`src/rtl/parking_meter_ctrl_if.sv`:
```
// Coin/preset inputs and remaining-time/status outputs of the parking meter controller.
interface parking_meter_ctrl_if #(
  parameter int unsigned W = 14
);
  logic [3:0]   btn;
  logic [1:0]   sw;
  logic [W-1:0] count;
  logic         expired;
  logic         low;
  logic         disp_en;
  logic         tick;

  modport master (output btn, sw, input count, expired, low, disp_en, tick);
  modport slave  (input btn, sw, output count, expired, low, disp_en, tick);
endinterface

```
`src/rtl/parking_meter_ctrl.sv`:
```
// Parking meter: remaining seconds with coin adds, preset loads, prescaled countdown
// and blink control for the downstream 7-segment driver.
module parking_meter_ctrl #(
  parameter int unsigned W          = 14,
  parameter int unsigned MAX_COUNT  = 9999,
  parameter int unsigned ADD0       = 50,
  parameter int unsigned ADD1       = 150,
  parameter int unsigned ADD2       = 200,
  parameter int unsigned ADD3       = 500,
  parameter int unsigned PRESET0    = 10,
  parameter int unsigned PRESET1    = 205,
  parameter int unsigned LOW_THRESH = 200,
  parameter int unsigned TICK_DIV   = 100000000
) (
  input  logic                clk,
  input  logic                rst_n,
  parking_meter_ctrl_if.slave io_bus
);

  localparam int unsigned SW = W + 3;
  localparam int unsigned PW = (TICK_DIV > 2) ? $clog2(TICK_DIV) : 1;
  localparam logic [PW-1:0] PCNT_LAST = PW'(TICK_DIV - 1);
  localparam logic [PW-1:0] PCNT_HALF = PW'(TICK_DIV / 2 - 1);

  logic [3:0]    r_btn_s1, r_btn_s2, r_btn_s3, r_btn_arm;
  logic [1:0]    r_sw_s1, r_sw_s2, r_sw_s3, r_sw_arm;
  logic [1:0]    r_vld;
  logic [PW-1:0] r_pcnt;
  logic [W-1:0]  r_count;
  logic          r_half_ph;
  logic          r_sec_ph;

  logic [3:0]    w_btn_rise;
  logic [1:0]    w_sw_rise;
  logic          w_tick;
  logic          w_half;
  logic [SW-1:0] w_sum;
  logic [SW-1:0] w_dec;
  logic [W-1:0]  w_clamp;
  logic [W-1:0]  w_count_d;
  logic          w_wake;
  logic          w_expired;
  logic          w_low;

  // An input must be seen low after reset before its edges count, so a button
  // held through reset release does not act until it is released and pressed again.
  assign w_btn_rise = r_btn_s2 & ~r_btn_s3 & r_btn_arm;
  assign w_sw_rise  = r_sw_s2 & ~r_sw_s3 & r_sw_arm;

  assign w_tick = (r_pcnt == PCNT_LAST);
  assign w_half = (r_pcnt == PCNT_HALF) || w_tick;

  always_comb begin
    w_sum = {3'b000, r_count};
    if (w_btn_rise[0]) w_sum = w_sum + SW'(ADD0);
    if (w_btn_rise[1]) w_sum = w_sum + SW'(ADD1);
    if (w_btn_rise[2]) w_sum = w_sum + SW'(ADD2);
    if (w_btn_rise[3]) w_sum = w_sum + SW'(ADD3);
    w_dec = w_sum;
    if (w_tick && (w_sum != '0)) w_dec = w_sum - SW'(1);
    w_clamp = (w_dec > SW'(MAX_COUNT)) ? W'(MAX_COUNT) : w_dec[W-1:0];
    w_wake  = (|w_btn_rise) && (r_count == '0) && (w_clamp != '0);
    if (w_sw_rise[1]) begin
      w_count_d = W'(PRESET1);
    end else if (w_sw_rise[0]) begin
      w_count_d = W'(PRESET0);
    end else begin
      w_count_d = w_clamp;
    end
  end

  always_ff @(posedge clk or negedge rst_n) begin
    if (!rst_n) begin
      r_btn_s1  <= '0;
      r_btn_s2  <= '0;
      r_btn_s3  <= '0;
      r_btn_arm <= '0;
      r_sw_s1   <= '0;
      r_sw_s2   <= '0;
      r_sw_s3   <= '0;
      r_sw_arm  <= '0;
      r_vld     <= '0;
      r_pcnt    <= '0;
      r_count   <= '0;
      r_half_ph <= 1'b1;
      r_sec_ph  <= 1'b1;
    end else begin
      r_btn_s1 <= io_bus.btn;
      r_btn_s2 <= r_btn_s1;
      r_btn_s3 <= r_btn_s2;
      r_sw_s1  <= io_bus.sw;
      r_sw_s2  <= r_sw_s1;
      r_sw_s3  <= r_sw_s2;
      // r_vld[1] marks that the second sync stage holds a real post-reset sample.
      r_vld    <= {r_vld[0], 1'b1};
      if (r_vld[1]) begin
        r_btn_arm <= r_btn_arm | ~r_btn_s2;
        r_sw_arm  <= r_sw_arm | ~r_sw_s2;
      end
      r_count <= w_count_d;
      r_pcnt  <= ((|w_sw_rise) || w_tick) ? '0 : r_pcnt + PW'(1);
      if ((|w_sw_rise) || w_wake) begin
        r_half_ph <= 1'b1;
        r_sec_ph  <= 1'b1;
      end else begin
        if (w_half) r_half_ph <= ~r_half_ph;
        if (w_tick) r_sec_ph  <= ~r_sec_ph;
      end
    end
  end

  assign w_expired = (r_count == '0);
  assign w_low     = !w_expired && (r_count < W'(LOW_THRESH));

  assign io_bus.count   = r_count;
  assign io_bus.tick    = w_tick;
  assign io_bus.expired = w_expired;
  assign io_bus.low     = w_low;
  assign io_bus.disp_en = w_expired ? r_half_ph : (w_low ? r_sec_ph : 1'b1);

endmodule
```
`src/flat_wrapper.sv`:
```
// flat-port wrapper written by rule: the top's interface ports become plain ports
module parking_meter_ctrl_flat 
#(
  parameter int unsigned W          = 14,
  parameter int unsigned MAX_COUNT  = 9999,
  parameter int unsigned ADD0       = 50,
  parameter int unsigned ADD1       = 150,
  parameter int unsigned ADD2       = 200,
  parameter int unsigned ADD3       = 500,
  parameter int unsigned PRESET0    = 10,
  parameter int unsigned PRESET1    = 205,
  parameter int unsigned LOW_THRESH = 200,
  parameter int unsigned TICK_DIV   = 100000000
)
  (clk, rst_n, io_bus_btn, io_bus_sw, io_bus_count, io_bus_expired, io_bus_low, io_bus_disp_en, io_bus_tick);
  parking_meter_ctrl_if #(.W(W)) io_bus_i ();
  input  logic clk;
  input  logic rst_n;
  input wire logic [$bits(io_bus_i.btn)-1:0] io_bus_btn;
  input wire logic [$bits(io_bus_i.sw)-1:0] io_bus_sw;
  output wire logic [$bits(io_bus_i.count)-1:0] io_bus_count;
  output wire logic [$bits(io_bus_i.expired)-1:0] io_bus_expired;
  output wire logic [$bits(io_bus_i.low)-1:0] io_bus_low;
  output wire logic [$bits(io_bus_i.disp_en)-1:0] io_bus_disp_en;
  output wire logic [$bits(io_bus_i.tick)-1:0] io_bus_tick;
  assign io_bus_i.btn = io_bus_btn;
  assign io_bus_i.sw = io_bus_sw;
  assign io_bus_count = io_bus_i.count;
  assign io_bus_expired = io_bus_i.expired;
  assign io_bus_low = io_bus_i.low;
  assign io_bus_disp_en = io_bus_i.disp_en;
  assign io_bus_tick = io_bus_i.tick;
  parking_meter_ctrl #(.W(W), .MAX_COUNT(MAX_COUNT), .ADD0(ADD0), .ADD1(ADD1), .ADD2(ADD2), .ADD3(ADD3), .PRESET0(PRESET0), .PRESET1(PRESET1), .LOW_THRESH(LOW_THRESH), .TICK_DIV(TICK_DIV)) u_core (.clk(clk), .rst_n(rst_n), .io_bus(io_bus_i));
endmodule
```
`config.mk`:
```
export PLATFORM = ihp-sg13g2
export DESIGN_NAME = parking_meter_ctrl_flat
export DESIGN_NICKNAME = d
export VERILOG_FILES = /design/src/rtl/parking_meter_ctrl_if.sv /design/src/rtl/parking_meter_ctrl.sv /design/src/flat_wrapper.sv
export SDC_FILE = /design/constraint.sdc
export NUM_CORES = 1
export LEC_CHECK = 0
export BUFFER_PORTS_ARGS = -buffer_cell sg13g2_buf_2
export CAP_MARGIN = 20
export CORE_ASPECT_RATIO = 0.7
export CORE_MARGIN = 18
export CORE_UTILIZATION = 40
export CTS_BUF_LIST = sg13g2_buf_2 sg13g2_buf_4 sg13g2_buf_8
export DETAILED_ROUTE_END_ITERATION = 8
export GPL_ROUTABILITY_DRIVEN = 0
export GPL_TIMING_DRIVEN = 0
export PLACE_DENSITY = 0.59
export SYNTH_ARGS = -nofsm -noshare
export SYNTH_HDL_FRONTEND = slang
export SYNTH_SLANG_ARGS = --single-unit
```
`constraint.sdc`:
```
create_clock -name clk -period 3.2 [get_ports clk]
set_input_delay 0.64 -clock clk [delete_from_list [all_inputs] [get_ports clk]]
set_output_delay 0.64 -clock clk [all_outputs]
set_load 0.03 [all_outputs]
```
======== Word-level counts from Yosys, hierarchy flattened ========
Index checks and enable logic that the tools add are counted.
word-level totals
  register bits after elaboration ......... 69
  input port bits ......................... 8
  output and inout bits ................... 18
  logic and storage cells ................. 65
cells by class
  add/subtract/negate cells ............... 6
  $lt $le $gt $ge ......................... 2
  equality and inequality tests ........... 2
  muxes and demuxes ....................... 15
  bitwise logic cells ..................... 12
  reduce and logical (&&, ||, !) cells .... 15
operators by type and width
  operator                 number
  $mux W17                 5
  $mux W14                 3
  $add A17 B8 Y17 const B  2
  $add A27 B1 Y27 const B  1
  $eq A27 B26 Y1 const B   1
  $eq A27 B27 Y1 const B   1
  $mux W27                 1
  $add A17 B9 Y17 const B  1
  $gt A17 B14 Y1 const B   1
  $reduce_bool A17 Y1      1
  $sub A17 B1 Y17 const B  1
  $add A14 B6 Y15 const B  1
  $logic_not A14 Y1        1
  $lt A14 B8 Y1 const B    1
  $reduce_bool A14 Y1      1
  $and A4 B4 Y4            2
  $not A4 Y4               2
  $mux W1                  6
  $and A2 B2 Y2            2
  $logic_and A1 B1 Y1      4
  $not A2 Y2               2
  $or A4 B4 Y4             1
  $reduce_bool A2 Y1       2
  $reduce_or A4 Y1         1
  5 further kinds          8

======== Logic depth before layout (Yosys ltp) ========
Gate-level depths: netlist of run 1.
  depth after elaboration ................. 19
  depth in mapped cells ................... 22
  depth with buffers taken out ............ 15

======== Worst setup path after synthesis of run 1 ========
No wires, ideal clock.
  path kind ............................... register to register
  start ................................... register u_core.r_btn_arm[0]
  end ..................................... register u_core.r_count[7] (netlist: u_core.io_bus.count[7])
  library setup time ...................... 0.119 ns
  data arrival time ....................... 2.751 ns
  required time ........................... 3.081 ns
  setup slack ............................. 0.330 ns
  stages on the path, launching flop included .. 21
  path buffers ............................ 5
  clock period less this slack ............ 2.870 ns
  cells stage by stage .................... dfrbpq_1 buf_16 nand3b_1 buf_8 buf_16 a221oi_1 or3_1 a21oi_2 nor4_2 xnor2_1 a22oi_1 o21ai_1 nor3_1 or4_2 buf_4 and4_1 buf_8 nor3_2 mux2_2 a221oi_1 a21o_1
on the way
  cells in the longest elaborated chain, start to end .. 15
  elaborated cells on any way between the ends .. 16
  those cells by class .................... add/sub: 4; order compare: 1; mux: 8; bitwise: 1; reduce/logical: 2
ends and longest elaborated chain
  element                                                                  RTL line                   text
  from (decl)                                                              parking_meter_ctrl.sv:25   logic [3:0] r_btn_s1, r_btn_s2, r_btn_s3, r_btn_arm;
  from (signal assigned)                                                   parking_meter_ctrl.sv:97   r_btn_arm <= r_btn_arm | ~r_btn_s2;
  $and A4 B4 Y4 *                                                          parking_meter_ctrl.sv:47   assign w_btn_rise = r_btn_s2 & ~r_btn_s3 & r_btn_arm;
  $mux W17 *                                                               parking_meter_ctrl.sv:55   if (w_btn_rise[0]) w_sum = w_sum + SW'(ADD0);
  $add A17 B8 Y17                                                          parking_meter_ctrl.sv:56   if (w_btn_rise[1]) w_sum = w_sum + SW'(ADD1);
  $mux W17 *                                                               parking_meter_ctrl.sv:56
  $add A17 B8 Y17                                                          parking_meter_ctrl.sv:57   if (w_btn_rise[2]) w_sum = w_sum + SW'(ADD2);
  $mux W17 *                                                               parking_meter_ctrl.sv:57
  $add A17 B9 Y17                                                          parking_meter_ctrl.sv:58   if (w_btn_rise[3]) w_sum = w_sum + SW'(ADD3);
  $mux W17 *                                                               parking_meter_ctrl.sv:58
  parallel branches: the longest is 2 deep, another holds $sub A17 B1 Y17  --
  $mux W17 *                                                               parking_meter_ctrl.sv:60   if (w_tick && (w_sum != '0)) w_dec = w_sum - SW'(1);
  $gt A17 B14 Y1                                                           parking_meter_ctrl.sv:61   w_clamp = (w_dec > SW'(MAX_COUNT)) ? W'(MAX_COUNT) : w_dec[W-1:0];
  $mux W14 *                                                               parking_meter_ctrl.sv:61
  $mux W14 *                                                               parking_meter_ctrl.sv:65   end else if (w_sw_rise[0]) begin
  $mux W14 *                                                               parking_meter_ctrl.sv:63   if (w_sw_rise[1]) begin
  via u_core.w_count_d[7]                                                  parking_meter_ctrl.sv:40   logic [W-1:0] w_count_d;
  to (signal assigned)                                                     parking_meter_ctrl.sv:100  r_count <= w_count_d;
  to (decl)                                                                parking_meter_ctrl.sv:29   logic [W-1:0] r_count;
Mark *: on every way through the listed nets, which the timed path passes.
A chain may end at the register's enable or synchronous reset.

======== Worst setup path in the final report of run 1 ========
  start ................................... register u_core.r_btn_s2[0]
  end ..................................... register u_core.r_count[6] (netlist: u_core.io_bus.count[6])
on the way
  cells in the longest elaborated chain, start to end .. 16
  elaborated cells on any way between the ends .. 17
  those cells by class .................... add/sub: 4; order compare: 1; mux: 8; bitwise: 2; reduce/logical: 2
ends and longest elaborated chain
  element                                                                  RTL line                  text
  from (decl)                                                              parking_meter_ctrl.sv:25
  from (signal assigned)                                                   parking_meter_ctrl.sv:89  r_btn_s2 <= r_btn_s1;
  $and A4 B4 Y4 * (2 in series)                                            parking_meter_ctrl.sv:47
  $mux W17 *                                                               parking_meter_ctrl.sv:55
  $add A17 B8 Y17                                                          parking_meter_ctrl.sv:56
  $mux W17 *                                                               parking_meter_ctrl.sv:56
  $add A17 B8 Y17                                                          parking_meter_ctrl.sv:57
  $mux W17 *                                                               parking_meter_ctrl.sv:57
  $add A17 B9 Y17                                                          parking_meter_ctrl.sv:58
  $mux W17 *                                                               parking_meter_ctrl.sv:58
  parallel branches: the longest is 2 deep, another holds $sub A17 B1 Y17  --
  $mux W17 *                                                               parking_meter_ctrl.sv:60
  $gt A17 B14 Y1                                                           parking_meter_ctrl.sv:61
  $mux W14 *                                                               parking_meter_ctrl.sv:61
  $mux W14 *                                                               parking_meter_ctrl.sv:65
  $mux W14 *                                                               parking_meter_ctrl.sv:63
  via u_core.w_count_d[6]                                                  parking_meter_ctrl.sv:40
Marks and branches as above.

==> metrics.md, run 1 <==
| Metric | Value |
|---|---|
| Clock root cell | buf_8 |
| Compound-cell area share of the yosys netlist | 0.113 |
| Failing checks | max-fanout violations |
| Min Tclk post-route | approximately 3.1 ns |
| Share of layout cells above drive strength 1 | 0.203 |
| Die Height | roughly 160 µm |
| Core area | ~0.022 mm² |
| H-tree Lvls | 4 |
| WP data required | 3.31 ns |
| Die area | 0.0346 mm² |
| Pint | 2400 µW |
| Final #Nets | 732 |
| Largest family of logic cells by synthesized area | simple AND/OR/NAND/NOR gates |
| Vias | 4664 |
| Final Hold Fails | 0 |
| Maximum clock frequency | 319 MHz |
| Drt first pass iters | 4 |
| Combinational Power Share | 0.460 |
| Worst-path maximum fanout | 8 |
| Part of the power in registers | 0.360 |
| Post-synth top cells | dfrbpq_1, nor2_1, nand2_1 |
| Clock power share | 0.180 |
| Via-per-instance ratio | ~6.4 |
| CP Class | flop to flop |
| Clock Path Buffers | 2 |
| Slew Viols, Final | 0 |
| Pleak | around 0.74 µW |
| Ranking of synthesized cells by area | dfrbpq_1, xnor2_1, nor2_1 |
| Skew final | 0.00798 ns |
| #FFs+latches synth | 69 |
| Most common cell in the netlist | dfrbpq_1 |
| Clock-pin transition on the worst setup and hold timing paths | 0.03 ns |
| Synthesized area per cell | 15.3 µm² |
| Drt wl/cell | approximately 26 µm |
| CP Data Arrival Time | 3.25 ns |
| Area grow syn2layout | 18.5% |
| Seq/Total Area, Yosys | 0.378 |
| CTS sink count | 69 |
| RSZ-0062 raised after global routing | yes |
| Ports | 26 |
| Post-route cell area | 0.0106 mm² |
| Initial detailed-routing violation count | 251 |
| Diodes inserted | 0 |
| Final Cycle Share | 0.980 |
| Synth area leader | dfrbpq_1 |
| Clock latency on the worst-skew pair | 0.23 ns |
| GRT Residual Overflow | 0 |
| Post-Route WL | between 15000 and 20000 µm |
| Tot GR Track Use | 0.0734 |
| Final Power | 3590 µW |
| Simple-gate area share of the yosys netlist | 0.288 |
| Synth Cell Area | 0.00895 mm² |
| Multiplexer share of the synthesized area | 0.0124 |
| FP Rows | 32 |
| Number of distinct library cells after synthesis | between 40 and 50 |
| Setup TNS | 0 ns |
| Slew HR | 0.855 |
| Initial antenna violation count | 0 |
| Hold crit path type | flop to flop |
| Tap cells | 0 |
| Crit path launch type | flop |
| Worst setup EP type | flop |
| First-pass GRT wire length | approximately 30000 µm |
| Final setup viols | 0 |
| Hold_buf cts | 0 |
| Max-fanout violation count | 1 |
| Largest net degree at the start of global routing | 17 |
| Width of the die | 215 µm |
| Worst hold slack | about 0.19 ns |
| Initial Util | 0.415 |
| Fillers | ~1300 |
| XOR/XNOR share of the synthesized area | 0.101 |
| CTS Buf Count | 17 |
| Placed inst area | 0.00945 mm² |
| Placed cell count | between 600 and 700 |
| Area occupied by multi-input gates | 0.00471 mm² |
| Synth top area share | 0.378 |
| Status | finished with violations |
| TritonCTS clock tree | built |
| Sw frac | 0.331 |
| Power Dens Cells | 339 mW/mm² |
| Max VDD drop | approximately 0.0054 V |
| Yosys Warn Count | 1 |
| Post-Synthesis Cells | 585 |
| Syn nets | 593 |
| DRC errors left | 0 |
| Port Buffers | 25 |
| Top FF cell, synth | dfrbpq_1 |
| Max_cap viols | 0 |
| Dpl hpwl | 13800 µm |
| Number of global-route vias before repair | 4731 |
| FF+latch area | 0.00339 mm² |
| Worst Tran Pin Value | approximately 0.36 ns |
| Post-route ant nets | 0 |
| Finished Layout Cells | 733 |
| Net Sw Power | 1190 µW |
[layer usage]
| layer | vias to the layer above | GRT usage | wire length, µm |
|---|---|---|---|
| Metal1 | 2360 | - | - |
| Metal2 | 2142 | 0.168 | 9250 |
| Metal3 | 162 | 0.128 | 8760 |
| Metal4 | 0 | 0.00152 | 723 |
| Metal5 | - | 0 | 0 |
[kinds of logic after synthesis]
| family | Yosys count |
|---|---|
| other | 1 |
| muxes | 6 |
| xor gates and xnor gates | 62 |
| buffers and inverters | 80 |
| AOI/OAI and AO/OA | 91 |
| DFF | 69 |
| and+or+nand+nor | 276 |
[timing repair]
item                                    in CTS  in global routing
pin swaps                                   30                 41
setup buffers                               45                 27
endpoints found under the setup margin      14                 13
gates resized for setup                     22                 46
[critical path, cell delays in order (launching register included)]
cell	delay (ns)
dfrbpq_2	0.19
nand3b_1	0.12
buf_2	0.13
buf_16	0.08
buf_16	0.07
buf_16	0.07
a221oi_1	0.09
or3_1	0.12
a21oi_2	0.08
nor4_2	0.18
buf_2	0.12
xnor2_1	0.12
a22oi_1	0.14
o21ai_1	0.16
buf_2	0.13
nor3_1	0.05
or4_2	0.27
buf_1	0.08
nand4_1	0.07
nand3_1	0.17
a221oi_1	0.22
a221oi_1	0.13
buf_2	0.12
a21o_1	0.11
[power by group through the flow]
stage,Sequential (µW),Combinational (µW),Clock [µW]
6_report,1290,1650,648
3_3_place_gp,1300,1280,0
3_5_place_dp,1310,1330,0
2_1_floorplan,1340,948,0
4_1_cts,1300,1490,665
5_1_grt,1300,1770,708
[metrics by stage]
stage / util / worst slack, ns
finish: 0.492 / 0.0625
global route: 0.492 / -0.116
CTS: 0.477 / 0.000889
detailed placement: 0.439 / -0.783
global placement: 0.426 / -0.112
floorplan: - / 0.330
[sequential cells by signal, indices dropped and copies added (netlist names)]
signal and count:
u_core.r_sw_s1 2, u_core.r_btn_arm 4, u_core.r_btn_s1 4, u_core.io_bus.count 14
u_core.r_pcnt 27, u_core.r_btn_s2 4, u_core.r_sw_arm 2, u_core.r_sw_s3 2
u_core.r_sec_ph 1, u_core.r_vld 2, u_core.r_sw_s2 2, u_core.r_half_ph 1
u_core.r_btn_s3 4
[cells in the final DEF, fill, tap and decap left out, types with 5 or more instances in the layout]
cell type	synthesis	routed
buf_1	15	82
dfrbpq_1	69	64
nor2_1	65	61
buf_2	8	50
nand2_1	43	42
xnor2_1	40	40
inv_1	28	39
buf_8	16	35
nand3_1	30	30
o21ai_1	24	24
xor2_1	22	22
nand4_1	19	19
and2_1	18	18
buf_4	10	18
a21o_1	18	17
a221oi_1	16	16
nor4_1	16	14
nor3_1	18	14
a21oi_1	18	14
and3_1	12	12
a22oi_1	12	12
nand2b_1	8	8
nor3_2	4	8
nand3b_1	7	7
a21oi_2	3	7
nor2b_1	9	6
or3_1	6	6
or2_1	6	5
mux2_1	5	5
nor2_2	1	5
dfrbpq_2	0	5
[worst paths after layout]
path                                                     to  slack, ns                          from  depth (start not counted)
max                        u_core.io_bus.count[6]$_DFF_PN0_       0.06  u_core.r_btn_s2[0]$_DFF_PN0_                         23
min                            u_core.r_btn_s2[2]$_DFF_PN0_       0.19  u_core.r_btn_s1[2]$_DFF_PN0_                          0
max reg2reg                u_core.io_bus.count[6]$_DFF_PN0_       0.06  u_core.r_btn_s2[0]$_DFF_PN0_                         23
min reg2reg                    u_core.r_btn_s2[2]$_DFF_PN0_       0.19  u_core.r_btn_s1[2]$_DFF_PN0_                          0
max in group asynchronous   u_core.r_btn_arm[2]$_DFFE_PN0P_       1.56                         rst_n                          5
min in group asynchronous       u_core.r_sw_s3[1]$_DFF_PN0_       0.78                         rst_n                          2
[final cells by class]
cell class	count	area share
multi-input combinational	435	0.445
tie	1	0.000685
clock inverter	11	0.00565
timing repair buffer	127	0.112
inverter	29	0.0151
sequential	69	0.320
clock buffer	17	0.0378
buffer	44	0.0649
Note: power is estimated with default switching activity, not from simulation.
==> inputs of run 2 (changes only) <==
--- a/config.mk
+++ b/config.mk
@@ -7,7 +7,7 @@
 export LEC_CHECK = 0
 export BUFFER_PORTS_ARGS = -buffer_cell sg13g2_buf_2
 export CAP_MARGIN = 20
-export CORE_ASPECT_RATIO = 0.7
+export CORE_ASPECT_RATIO = 0.5
 export CORE_MARGIN = 18
 export CORE_UTILIZATION = 40
 export CTS_BUF_LIST = sg13g2_buf_2 sg13g2_buf_4 sg13g2_buf_8
==> run 2 against run 1 <==
The run ends with max-fanout violations, negative setup slack unresolved. Die area increased by 1.4%. Power fell by 1.3%. Sequential share of layout area up 0.19 points. First-iteration DRC count is 43% higher. Critical path type unchanged. Largest cell class unchanged.
==> metrics.md, run 2 (synthesis results as in run 1) <==
| Metric | Value |
|---|---|
| Status | finished with violations |
| Failing checks | max-fanout violations, negative setup slack |
| Number of global-route vias before repair | 4673 |
| Post-route ant nets | 0 |
| Crit path launch type | flop |
| Hold crit path type | flop to flop |
| Power Dens Cells | 337 mW/mm² |
| Largest register FFs | 27 |
| Fillers | 1270 |
| Core area | 0.0216 mm² |
| CP Data Arrival Time | 3.30 ns |
| Diodes inserted | 0 |
| Die area | 0.0351 mm² |
| Post-Route WL | ~18000 µm |
| First-pass GRT wire length | 29100 µm |
| Max_cap viols | 0 |
| Setup TNS | -0.000943 ns |
| Worst Tran Pin Value | 0.364 ns |
| H-tree Lvls | 4 |
| Share of layout cells above drive strength 1 | 0.185 |
| Final Hold Fails | 0 |
| Maximum clock frequency | 312 MHz |
| Via-per-instance ratio | 6.27 |
| Clock root cell | buf_8 |
| Largest net degree at the start of global routing | 17 |
| Width of the die | 248 µm |
| Most frequent cells in the layout | buf_1, dfrbpq_1, nor2_1 |
| GRT Residual Overflow | 0 |
| CP Class | flop to flop |
| Slew HR | 0.855 |
| WP data required | 3.30 ns |
| Initial detailed-routing violation count | roughly 360 |
| Slew Viols, Final | 0 |
| Min Tclk post-route | around 3.2 ns |
| Final worst setup slack | -0.000943 ns |
| Clock Path Buffers | 2 |
| Placed cell count | 648 |
| Hold_buf cts | 0 |
| Final Cycle Share | 1.00 |
| Tap cells | 0 |
| CTS sink count | between 60 and 70 |
| Finished Layout Cells | 726 |
| Skew final | 0.00631 ns |
| Most common cell after layout, fill and taps aside | buf_1 |
| DRC errors left | 0 |
| FP Rows | 27 |
| CTS Buf Count | 17 |
| Largest Register | u_core.r_pcnt |
| Flop-to-flop setup slack | -0.0009 ns |
| Drt wl/cell | 24.9 µm |
| Initial antenna violation count | 0 |
| Die Height | roughly 140 µm |
| RSZ-0062 raised after global routing | yes |
| Initial Util | 0.415 |
| Worst setup EP type | flop |
| Max VDD drop | 0.00725 V |
| Area grow syn2layout | 17.6% |
| Max-fanout violation count | 1 |
| Clock latency on the worst-skew pair | 0.23 ns |
| CP max stage cell | and4_1 |
| Final setup viols | 1 |
| Dpl hpwl | 13600 µm |
| Max incr delay on CP | between 0.2 and 0.25 ns |
| Worst-path maximum fanout | 8 |
| Placement Setup Slack | -0.726 ns |
| Pleak | approximately 0.75 µW |
| Drt first pass iters | 4 |
| Ports | 26 |
| Port Buffers | 25 |
| Vias | 4552 |
| TritonCTS clock tree | built |
| Most frequent CP cell | buf_16 |
| Clock-pin transition on the worst setup and hold timing paths | 0.03 ns |
| Final #Nets | about 730 |
| Tot GR Track Use | 0.0700 |
-- run 2: cell count changes in the layout (fill, tap and decap cells not counted), sizes merged --
cell | before | now
buf | 188 | 181
-- run 2: worst paths after layout --
check                                                start                          endpoint  cells past startpoint
setup / recovery           u_core.r_btn_arm[0]$_DFFE_PN0P_  u_core.io_bus.count[7]$_DFF_PN0_                     25
hold / removal                u_core.r_btn_s1[2]$_DFF_PN0_      u_core.r_btn_s2[2]$_DFF_PN0_                      0
setup reg to reg           u_core.r_btn_arm[0]$_DFFE_PN0P_  u_core.io_bus.count[7]$_DFF_PN0_                     25
hold reg to reg               u_core.r_btn_s1[2]$_DFF_PN0_      u_core.r_btn_s2[2]$_DFF_PN0_                      0
max in group asynchronous                            rst_n       u_core.r_pcnt[14]$_DFF_PN0_                      4
min in group asynchronous                            rst_n  u_core.io_bus.count[8]$_DFF_PN0_                      2
-- run 2: per-stage QoR --
step	power, µW	util	hold WS, ns	area, µm²
after global placement	2600	0.426	0.184	9180
after global routing	3740	0.488	0.195	10500
after detailed placement	2640	0.438	0.184	9450
after floorplan	2290	-	0.184	8950
after CTS	3450	0.481	0.188	10400
final	3540	0.488	0.191	10500
-- run 2: metal layers --
layer   track usage  wire [µm]  up-vias
Metal5            0         22        -
Metal4      0.00168        498        2
Metal3        0.118       8440      110
Metal2        0.167       9140     2096
Metal1            -          -     2344
-- run 2: critical path: cells and delay by family (launching register included) --
family                    cells  cell delay (ns)
buffers and inverters        10             1.00
AOI/OAI and AO/OA             8             0.89
DFF                           1             0.21
and+or+nand+nor               5             0.69
xor gates and xnor gates      1             0.12
muxes                         1             0.17
-- run 2: area by class of cell --
type,instances,area [µm²],share of cell area
Tie cell,1,7.26,0.000690
Clock buffer,17,401,0.0381
Sequential cell,69,3380,0.322
Clock inverter,11,59.9,0.00569
Inverter,29,161,0.0153
Timing Repair Buffer,118,1080,0.103
Multi-Input combinational cell,435,4690,0.445
Buffer,46,742,0.0705
-- run 2: timing repair --
item | in CTS | in global routing
resized for setup | 29 | 20
setup buffers | 39 | 18
hold endpoints to repair | 0 | 0
pin swaps | 31 | 19
setup endpoints to repair | 14 | 13
-- run 2: report_power, final --
group,internal [µW],switching (µW)
Clock,396,246
Combinational,729,874
Sequential,1250,48.2
